===== config.mk =====
export PLATFORM = asap7
export DESIGN_NAME = snr_stats_sequencer
export DESIGN_NICKNAME = d
export VERILOG_FILES = /design/src/rtl/snr_stats_pkg.sv /design/src/rtl/snr_stats_sequencer_reader.sv /design/src/rtl/snr_stats_sequencer.sv
export SDC_FILE = /design/constraint.sdc
export NUM_CORES = 1
export LEC_CHECK = 0
export BUFFER_PORTS_ARGS = -buffer_cell BUFx2_ASAP7_75t_R
export CAP_MARGIN = 20
export CORE_MARGIN = 1
export CORE_UTILIZATION = 56
export CORNER = TC
export CTS_CLUSTER_SIZE = 16
export DETAILED_ROUTE_END_ITERATION = 16
export GPL_TIMING_DRIVEN = 0
export PLACE_DENSITY_LB_ADDON = 0.05
export SYNTH_ARGS = -nofsm -noshare
export SYNTH_HDL_FRONTEND = slang
export SYNTH_HIERARCHICAL = 1
export SYNTH_MINIMUM_KEEP_SIZE = 0
export SYNTH_SLANG_ARGS = --single-unit
export TNS_END_PERCENT = 100

===== constraint.sdc =====
# times in ps, capacitances in fF
create_clock -name clk -period 1313 [get_ports clk]
set_clock_uncertainty 10 [all_clocks]
set_input_delay 65.65 -clock clk [delete_from_list [all_inputs] [get_ports clk]]
set_output_delay 65.65 -clock clk [all_outputs]
set_load 1 [all_outputs]

===== src/rtl/snr_stats_pkg.sv =====
// rtl/snr_stats_pkg.sv - shared widths and FSM encoding for the SNR statistics sequencer
package snr_stats_pkg;

  localparam int DATA_W = 16;
  localparam int ADDR_W = 13;
  localparam int SUM_W  = DATA_W + ADDR_W;
  localparam int SQ_W   = 2 * DATA_W + ADDR_W;
  localparam int DEV_W  = DATA_W + 1;

  typedef enum logic [2:0] {
    S_IDLE,
    S_SUM_RD,
    S_MEAN_REQ,
    S_MEAN_WAIT,
    S_SQ_RD,
    S_VAR_REQ,
    S_VAR_WAIT,
    S_DONE
  } state_t;

endpackage


===== src/rtl/snr_stats_sequencer_reader.sv =====
// rtl/snr_stats_sequencer_reader.sv - one linear pass over the sample memory with a delayed data valid
module sample_pass_reader
  import snr_stats_pkg::*;
#(
  parameter int ADDR_WIDTH = ADDR_W,
  parameter int N_SAMPLES  = 5968
) (
  input  logic                  clk,
  input  logic                  reset,
  input  logic                  go,
  output logic                  mem_rd_en,
  output logic [ADDR_WIDTH-1:0] mem_addr,
  output logic                  data_valid,
  output logic                  last
);

  localparam logic [ADDR_WIDTH-1:0] LAST_ADDR = ADDR_WIDTH'(N_SAMPLES - 1);

  logic active;
  logic at_end;

  assign at_end    = (mem_addr == LAST_ADDR);
  assign mem_rd_en = active;

  // Walk addresses 0..N-1 after go; valid/last trail the strobe by the memory latency.
  always_ff @(posedge clk) begin
    if (reset) begin
      active     <= 1'b0;
      mem_addr   <= '0;
      data_valid <= 1'b0;
      last       <= 1'b0;
    end else begin
      data_valid <= active;
      last       <= active && at_end;
      if (go) begin
        active   <= 1'b1;
        mem_addr <= '0;
      end else if (active) begin
        if (at_end) begin
          active <= 1'b0;
        end else begin
          mem_addr <= mem_addr + 1'b1;
        end
      end
    end
  end

endmodule


===== src/rtl/snr_stats_sequencer.sv =====
// rtl/snr_stats_sequencer.sv - two-pass mean/variance controller sharing one read port and one divider
module snr_stats_sequencer
  import snr_stats_pkg::*;
#(
  parameter int DATA_WIDTH = DATA_W,
  parameter int N_SAMPLES  = 5968,
  parameter int ADDR_WIDTH = ADDR_W,
  parameter int NUM_WIDTH  = SQ_W
) (
  input  logic                    clk,
  input  logic                    reset,
  input  logic                    start,
  output logic                    busy,
  output logic                    done,
  output logic                    mem_rd_en,
  output logic [ADDR_WIDTH-1:0]   mem_addr,
  input  logic [DATA_WIDTH-1:0]   mem_data,
  input  logic                    div_ready,
  output logic                    div_start,
  output logic [NUM_WIDTH-1:0]    div_num,
  output logic [ADDR_WIDTH-1:0]   div_den,
  input  logic                    div_done,
  input  logic [NUM_WIDTH-1:0]    div_quot,
  output logic [DATA_WIDTH-1:0]   mean,
  output logic [2*DATA_WIDTH-1:0] variance
);

  // Package widths track any override of the data/address widths.
  localparam int SUM_BITS = SUM_W + (DATA_WIDTH - DATA_W) + (ADDR_WIDTH - ADDR_W);
  localparam int DEV_BITS = DEV_W + (DATA_WIDTH - DATA_W);

  state_t                    state;
  logic                      go;
  logic                      rd_valid;
  logic                      rd_last;
  logic [SUM_BITS-1:0]       sum;
  logic [NUM_WIDTH-1:0]      sqsum;
  logic [DATA_WIDTH-1:0]     mean_q;
  logic [2*DATA_WIDTH-1:0]   var_q;
  logic signed [DEV_BITS-1:0]   dev;
  logic signed [2*DEV_BITS-1:0] dev_ext;
  logic signed [2*DEV_BITS-1:0] dev_sq;
  logic                      unused_quot_hi;

  assign unused_quot_hi = ^div_quot[NUM_WIDTH-1:2*DATA_WIDTH];

  assign dev     = $signed({1'b0, mem_data}) - $signed({1'b0, mean_q});
  assign dev_ext = (2*DEV_BITS)'(dev);
  assign dev_sq  = dev_ext * dev_ext;

  // The reader restarts for the sum pass and again once the mean is back from the divider.
  assign go = ((state == S_IDLE) && start) || ((state == S_MEAN_WAIT) && div_done);

  sample_pass_reader #(
    .ADDR_WIDTH (ADDR_WIDTH),
    .N_SAMPLES  (N_SAMPLES)
  ) u_reader (
    .clk        (clk),
    .reset      (reset),
    .go         (go),
    .mem_rd_en  (mem_rd_en),
    .mem_addr   (mem_addr),
    .data_valid (rd_valid),
    .last       (rd_last)
  );

  assign div_start = ((state == S_MEAN_REQ) || (state == S_VAR_REQ)) && div_ready;

  // Operands are steered from the accumulators, which stay frozen until the quotient returns.
  always_comb begin
    div_num = '0;
    div_den = '0;
    case (state)
      S_MEAN_REQ, S_MEAN_WAIT: begin
        div_num = NUM_WIDTH'(sum);
        div_den = ADDR_WIDTH'(N_SAMPLES);
      end
      S_VAR_REQ, S_VAR_WAIT: begin
        div_num = sqsum;
        div_den = ADDR_WIDTH'(N_SAMPLES - 1);
      end
      default: ;
    endcase
  end

  // Sequencer: sum pass, mean divide, squared-deviation pass, variance divide, publish.
  always_ff @(posedge clk) begin
    if (reset) begin
      state    <= S_IDLE;
      sum      <= '0;
      sqsum    <= '0;
      mean_q   <= '0;
      var_q    <= '0;
      mean     <= '0;
      variance <= '0;
      busy     <= 1'b0;
      done     <= 1'b0;
    end else begin
      done <= 1'b0;
      case (state)
        S_IDLE: begin
          if (start) begin
            state <= S_SUM_RD;
            busy  <= 1'b1;
            sum   <= '0;
            sqsum <= '0;
            var_q <= '0;
          end
        end
        S_SUM_RD: begin
          if (rd_valid) begin
            sum <= sum + SUM_BITS'(mem_data);
            if (rd_last) state <= S_MEAN_REQ;
          end
        end
        S_MEAN_REQ: begin
          if (div_ready) state <= S_MEAN_WAIT;
        end
        S_MEAN_WAIT: begin
          if (div_done) begin
            mean_q <= div_quot[DATA_WIDTH-1:0];
            state  <= S_SQ_RD;
          end
        end
        S_SQ_RD: begin
          if (rd_valid) begin
            sqsum <= sqsum + NUM_WIDTH'($unsigned(dev_sq));
            if (rd_last) state <= (N_SAMPLES == 1) ? S_DONE : S_VAR_REQ;
          end
        end
        S_VAR_REQ: begin
          if (div_ready) state <= S_VAR_WAIT;
        end
        S_VAR_WAIT: begin
          if (div_done) begin
            var_q <= div_quot[2*DATA_WIDTH-1:0];
            state <= S_DONE;
          end
        end
        S_DONE: begin
          mean     <= mean_q;
          variance <= var_q;
          done     <= 1'b1;
          busy     <= 1'b0;
          state    <= S_IDLE;
        end
        default: state <= S_IDLE;
      endcase
    end
  end

endmodule


==> flow_summary.ini, run 1 <==
[status]
status = complete, but fails checks
violations_in_the_final_reports = setup timing

[routing]
detail_route.wl_per_cell_um = 2.35
ant_nets = 0
via_per_inst = 7.51
route.detailed.drc = 0
detailroute.via_count = 24700
detail_route.iter0.violations = 565
routed_wl_um = 7740
m3_wire_length_um = 4100
routedLengthm2_um = 2690
m4_length_um = 795
detail_route.first_pass.iterations = 6

[clock_network]
tritoncts.num_buffers = 17
clock-sinks = 191
cts_tree = done
clock_tree.root_cell = BUFx8
cts_max_level = 4
path_clk_slew_ps = 16
worstSkewPairLatency_ps = 91
clock_path_buffers = 2

[worst_setup_path]
worst-endpoint-arrival_ps = 1388
timing.rr.start = mean_q[0]$_SDFFE_PP0P_
required_time_of_the_critical_path_ps = 1371
critical_path.endpoint_type = flip-flop
cpPeakStageDelay_ps = 63
cp_max_fo = 7
path_class = flip-flop to flip-flop
crit_slowest_cell = FAx1
regToRegSetupSlack_ps = -18
destination_of_the_worst_register_to_register_timing_path = sqsum[35]$_SDFFE_PP0P_
rr_worst_depth = 40
critical_path.startpoint_type = flip-flop
cpMostUsedCell = FAx1

[global_route]
maximum_number_of_pins_on_one_net_before_global_route_repair = 21
global_route.overflow_total = 0
global_route.usage.total_pct = 13.8
grt_pass1_vias = 23200
grt_pass1_wl_um = 12000

[worst_hold_path]
worstHoldPathCells = 3
holdCritPathClass = input pin to flip-flop
whs_endpoint = u_reader/data_valid$_SDFF_PP0_
hold_path_startpoint = reset

[timing]
final-setup-viol-count = 13
timing.final.crit_period_ps = 1331
layout_worst_path_cycle_share_pct = 101
worst_pin_slew_ps = 147
hold_viol_final = 0
unrepaired_setup_endpoints_after_global_routing = yes
finalWorstSetupSlack_ps = -17.5
timing.setup.tns_ps = -93.5
max_clock_freq_mhz = 752
slew_headroom_pct = 54.0
final_max_slew_viol_count = 0

[run]
max-cap-violations = 0

[synthesis]
post_synth_most_frequent_cells = 467 x INVx1, 191 x DFFHQNx1, 181 x FAx1, 180 x AND2x2, 178 x NAND2x1
yosysWarnings = 33
yosys.area.top_type = DFFHQNx1
avgSynthCellArea_um2 = 0.117
yosysUniqueCellTypes = 48
synth_flop_cell = DFFHQNx1
syn-cell-area_um2 = 325
synth_cells = 2781
synth_most_common_cell = INVx1
synth-seq-cells = 191
proportion_of_netlist_area_held_by_the_largest_area_contributor_pct = 17.1
synth.area.top_cells = DFFHQNx1 17%, FAx1 11%, XNOR2x2 8.4%
async_reset_ff_share_pct = 0
synth_seq_area_share_pct = 17.1

[die]
dieHeight_um = 26.1
floorplan.rows = 88
die_w_um = 26.1
core-area_um2 = 571
die-area_um2 = 682
floorplan.initialDensity_pct = 57.0
top_level_ports = 189

[place]
portBuffers = 160
pre_cts_ws_ps = -202
numPlacedInstances = 3119
replace_congestion = 0.594
detailed_place_hpwl_um = 6220

[layout]
layoutNonFillerInstCount = 3294
nFillCells = 3116
antenna-diode-count = 0
finish.net_count = 3352
flow.area_growth_from_synthesis_pct = 13.1
postLayoutCoreUtil_pct = 64.5
drive_gt1_share_pct = 46.2
## timing repair
item,4_1_cts,5_1_grt
gates cloned,1,0
endpoints found under the setup margin,24,17
hold buffers,13,4
hold endpoints to repair,14,4
setup buffers,95,33
gates resized for setup,69,19
pin swaps,96,92
## cell type report
| type | instances | area (um2) | area share [%] |
|---|---|---|---|
| buffer | 167 | 15.0 | 4.07 |
| clock buffer | 18 | 5.51 | 1.50 |
| clock inverter | 14 | 3.02 | 0.820 |
| inverter | 467 | 20.5 | 5.57 |
| multi-input combinational | 1953 | 238 | 64.7 |
| sequential | 191 | 55.7 | 15.1 |
| tap | 176 | 5.13 | 1.39 |
| tie | 3 | 0.131 | 0.0356 |
| timing repair buffer | 305 | 24.9 | 6.75 |
## how the worst max path moves through the flow
stage / from / to
floorplan: mem_data[0] / sqsum[35]$_SDFFE_PP0P_
global placement: mem_data[1] / sqsum[35]$_SDFFE_PP0P_
detailed placement: mem_data[1] / sqsum[35]$_SDFFE_PP0P_
CTS: mean_q[0]$_SDFFE_PP0P_ / sqsum[35]$_SDFFE_PP0P_
global route: mean_q[0]$_SDFFE_PP0P_ / sqsum[35]$_SDFFE_PP0P_
finish: mean_q[0]$_SDFFE_PP0P_ / sqsum[35]$_SDFFE_PP0P_
## cell usage in the layout, fill, tap and decap left out, types with 29 or more instances in the layout
cell type  count
AND2x2       175
AND3x1        98
AO21x1        82
AO32x1        29
AOI21x1       38
BUFx2        307
BUFx3        127
DFFHQNx1     191
FAx1         181
INVx1        462
MAJx2        114
NAND2x1      174
NOR2x1       131
OA211x2      102
OA21x2       123
OAI21x1       34
OAI22x1       38
OR2x2         65
OR3x1        110
XNOR2x2      171
XOR2x2       123
## worst max-delay path: cells and delay by family (launching register included)
| kind | cells | cell delay [ps] |
|---|---|---|
| AOI/OAI and AO/OA | 7 | 215 |
| and+or+nand+nor | 12 | 326 |
| xor gates and xnor gates | 3 | 111 |
| DFF | 1 | 54 |
| adders and majority gates | 8 | 354 |
| buffers and inverters | 10 | 227 |
## sequential cells by signal, indices dropped and copies added (netlist names)
register	cells
done	1
busy	1
u_reader/mem_addr	13
u_reader/last	1
state	3
mean	16
sum	29
u_reader/mem_rd_en	1
variance	32
u_reader/data_valid	1
mean_q	16
sqsum	45
var_q	32
## routing by layer
metal  track usage [%]  share of wire [%]  up-vias
M1                   -                  -     9268
M2                29.9                 35    13900
M3                30.6                 53     1421
M4                3.67                 10      174
M5                2.36                1.9        4
M6                   0              0.090        0
M7                   0                  0        -
## per-stage QoR
stage / hold WS (ps) / area [um2]
after floorplan: 53.2 / 327
after global placement: 59.6 / 343
after detailed placement: 60.6 / 343
after CTS: 0.848 / 364
after global routing: 2.44 / 368
final: 6.76 / 368
## cell families after synthesis
family | synth area share [%]
and+or+nand+nor | 23.7
other | 0.0134
xor gates and xnor gates | 14.5
buffers and inverters | 10.2
adders and majority gates | 15.9
AOI/OAI and AO/OA | 18.5
DFF | 17.1
Power of run 1 is left out: the tool's default activity adds up to more than one toggle a clock period on the data nets, which glitch-free logic cannot reach.
==> run 2, diff against run 1 <==
--- a/config.mk
+++ b/config.mk
@@ -7,6 +7,7 @@
 export LEC_CHECK = 0
 export BUFFER_PORTS_ARGS = -buffer_cell BUFx2_ASAP7_75t_R
 export CAP_MARGIN = 20
+export CORE_ASPECT_RATIO = 1.1
 export CORE_MARGIN = 1
 export CORE_UTILIZATION = 56
 export CORNER = TC
==> flow_summary.ini, run 2 (same netlist as run 1, synthesis figures left out) <==
[timing]
unrepaired_setup_endpoints_after_global_routing = yes
layout_worst_path_cycle_share_pct = 99.7
hold_viol_final = 0
final_max_slew_viol_count = 0
timing.final.crit_period_ps = 1309
slew_headroom_pct = 55.0
worst_pin_slew_ps = 144
timing.setup.tns_ps = 0
final-setup-viol-count = 0
max_clock_freq_mhz = 764

[clock_network]
tritoncts.num_buffers = 17
cts_max_level = 4
path_clk_slew_ps = 18
clock-sinks = 191
cts_tree = done
worstSkewPairLatency_ps = 91
clock_path_buffers = 2
clock_tree.root_cell = BUFx8

[place]
detailed_place_hpwl_um = 6300
numPlacedInstances = 3129
replace_congestion = 0.614
portBuffers = 160

[routing]
route.detailed.drc = 0
ant_nets = 0
m4_length_um = 747
detail_route.wl_per_cell_um = 2.38
routed_wl_um = 7900
routedLengthm2_um = 2680
via_per_inst = 7.47
m3_wire_length_um = 4310
detailroute.via_count = 24800
detail_route.first_pass.iterations = 4
detail_route.iter0.violations = 465

[global_route]
maximum_number_of_pins_on_one_net_before_global_route_repair = 20
use_m3_pct = 32.2
grtUsagem4_pct = 4.01
top_usage_layer = M3
m2_usage_pct = 29.2
grt_pass1_vias = 23500
global_route.overflow_total = 0
grt_pass1_wl_um = 12100
global_route.usage.total_pct = 14.0

[layout]
antenna-diode-count = 0
postLayoutCoreUtil_pct = 64.4
most_used_cells_in_the_layout_excluding_fill_and_tap_cells = 461 x INVx1, 303 x BUFx2, 191 x DFFHQNx1
layoutNonFillerInstCount = 3312
largestRegisters = sqsum x45, var_q x32, variance x32
largest_register_ffs = 45
nFillCells = 3196
mostFrequentLayoutCell = INVx1
flow.area_growth_from_synthesis_pct = 14.0
drive_gt1_share_pct = 46.5
largest_register = sqsum
finish.net_count = 3360

[die]
floorplan.rows = 93
die-area_um2 = 682
core-area_um2 = 576
top_level_ports = 189
die_w_um = 25.0
dieHeight_um = 27.3
floorplan.initialDensity_pct = 56.5

[worst_setup_path]
regToRegSetupSlack_ps = 4
cpMostUsedCell = FAx1
required_time_of_the_critical_path_ps = 1374
crit_slowest_cell = DFFHQNx1
worst-endpoint-arrival_ps = 1370
path_class = flip-flop to flip-flop
critical_path.startpoint_type = flip-flop
critical_path.endpoint_type = flip-flop
cpPeakStageDelay_ps = 56
cp_max_fo = 10

[status]
status = finished clean

[run]
max-cap-violations = 0

[worst_hold_path]
holdCritPathClass = input pin to flip-flop
-- run 2: changes by cell type in the layout (fill, tap and decap cells not counted), moves of 3 or more --
cell / before / now
NAND2x1: 174 / 171
BUFx2: 307 / 303
NAND2x2: 4 / 7
BUFx4f: 4 / 10
INVx8: 3 / 0
BUFx3: 127 / 131
BUFx10: 1 / 4
-- run 2: area by class of cell --
type                            count  area [um2]  share of cell area [%]
Inverter                          467        20.5                    5.53
Buffer                            165        14.9                    4.03
Clock inverter                     10        3.19                   0.861
Timing Repair Buffer              315        26.1                    7.03
Clock buffer                       22        6.56                    1.77
Tie cell                            3       0.131                  0.0354
Multi-Input combinational cell   1953         238                    64.3
Tap cell                          186        5.42                    1.46
Sequential cell                   191        55.7                    15.0
-- run 2: metrics by stage --
stage	setup WS [ps]	instance area [um2]	hold WS [ps]
after floorplan	-11.6	327	53.2
after global placement	-210	344	59.2
after detailed placement	-218	344	60.3
after CTS	-4.97	368	0.00254
after global routing	-41.3	371	0.444
final	3.96	371	4.75
-- run 2: final timing paths --
check | from | endpoint | depth (start not counted)
worst max-delay path | mean_q[7]$_SDFFE_PP0P_ | sqsum[42]$_SDFFE_PP0P_ | 40
worst min-delay path | mem_data[0] | sum[0]$_SDFFE_PP0P_ | 3
worst max register to register | mean_q[7]$_SDFFE_PP0P_ | sqsum[42]$_SDFFE_PP0P_ | 40
worst min register to register | sqsum[44]$_SDFFE_PP0P_ | sqsum[44]$_SDFFE_PP0P_ | 2
-- run 2: what timing repair did --
item,4_1_cts,5_1_grt
hold buffers,14,0
resized for setup,80,20
gates cloned,1,0
setup buffers,112,28
setup endpoints to repair,24,14
pin swaps,120,103
hold endpoints to repair,14,0
-- run 2: worst max-delay path: cells and delay by family, from the launching register on --
| family | cells | cell delay, ps |
|---|---|---|
| AO/OA/AOI/OAI | 11 | 312 |
| XOR/XNOR | 1 | 39 |
| adder cells (fa/ha/maj) | 7 | 314 |
| buffers and inverters | 13 | 311 |
| flip-flops | 1 | 56 |
| AND/OR/NAND/NOR | 8 | 235 |
-- run 2: layer usage --
layer | part of all wire (%) | up-vias
M1 | - | 9287
M2 | 34 | 14000
M3 | 55 | 1335
M4 | 9.5 | 158
M5 | 1.9 | 0
M6 | 0 | 0
M7 | 0 | -
Power of run 2 is left out for the same reason.
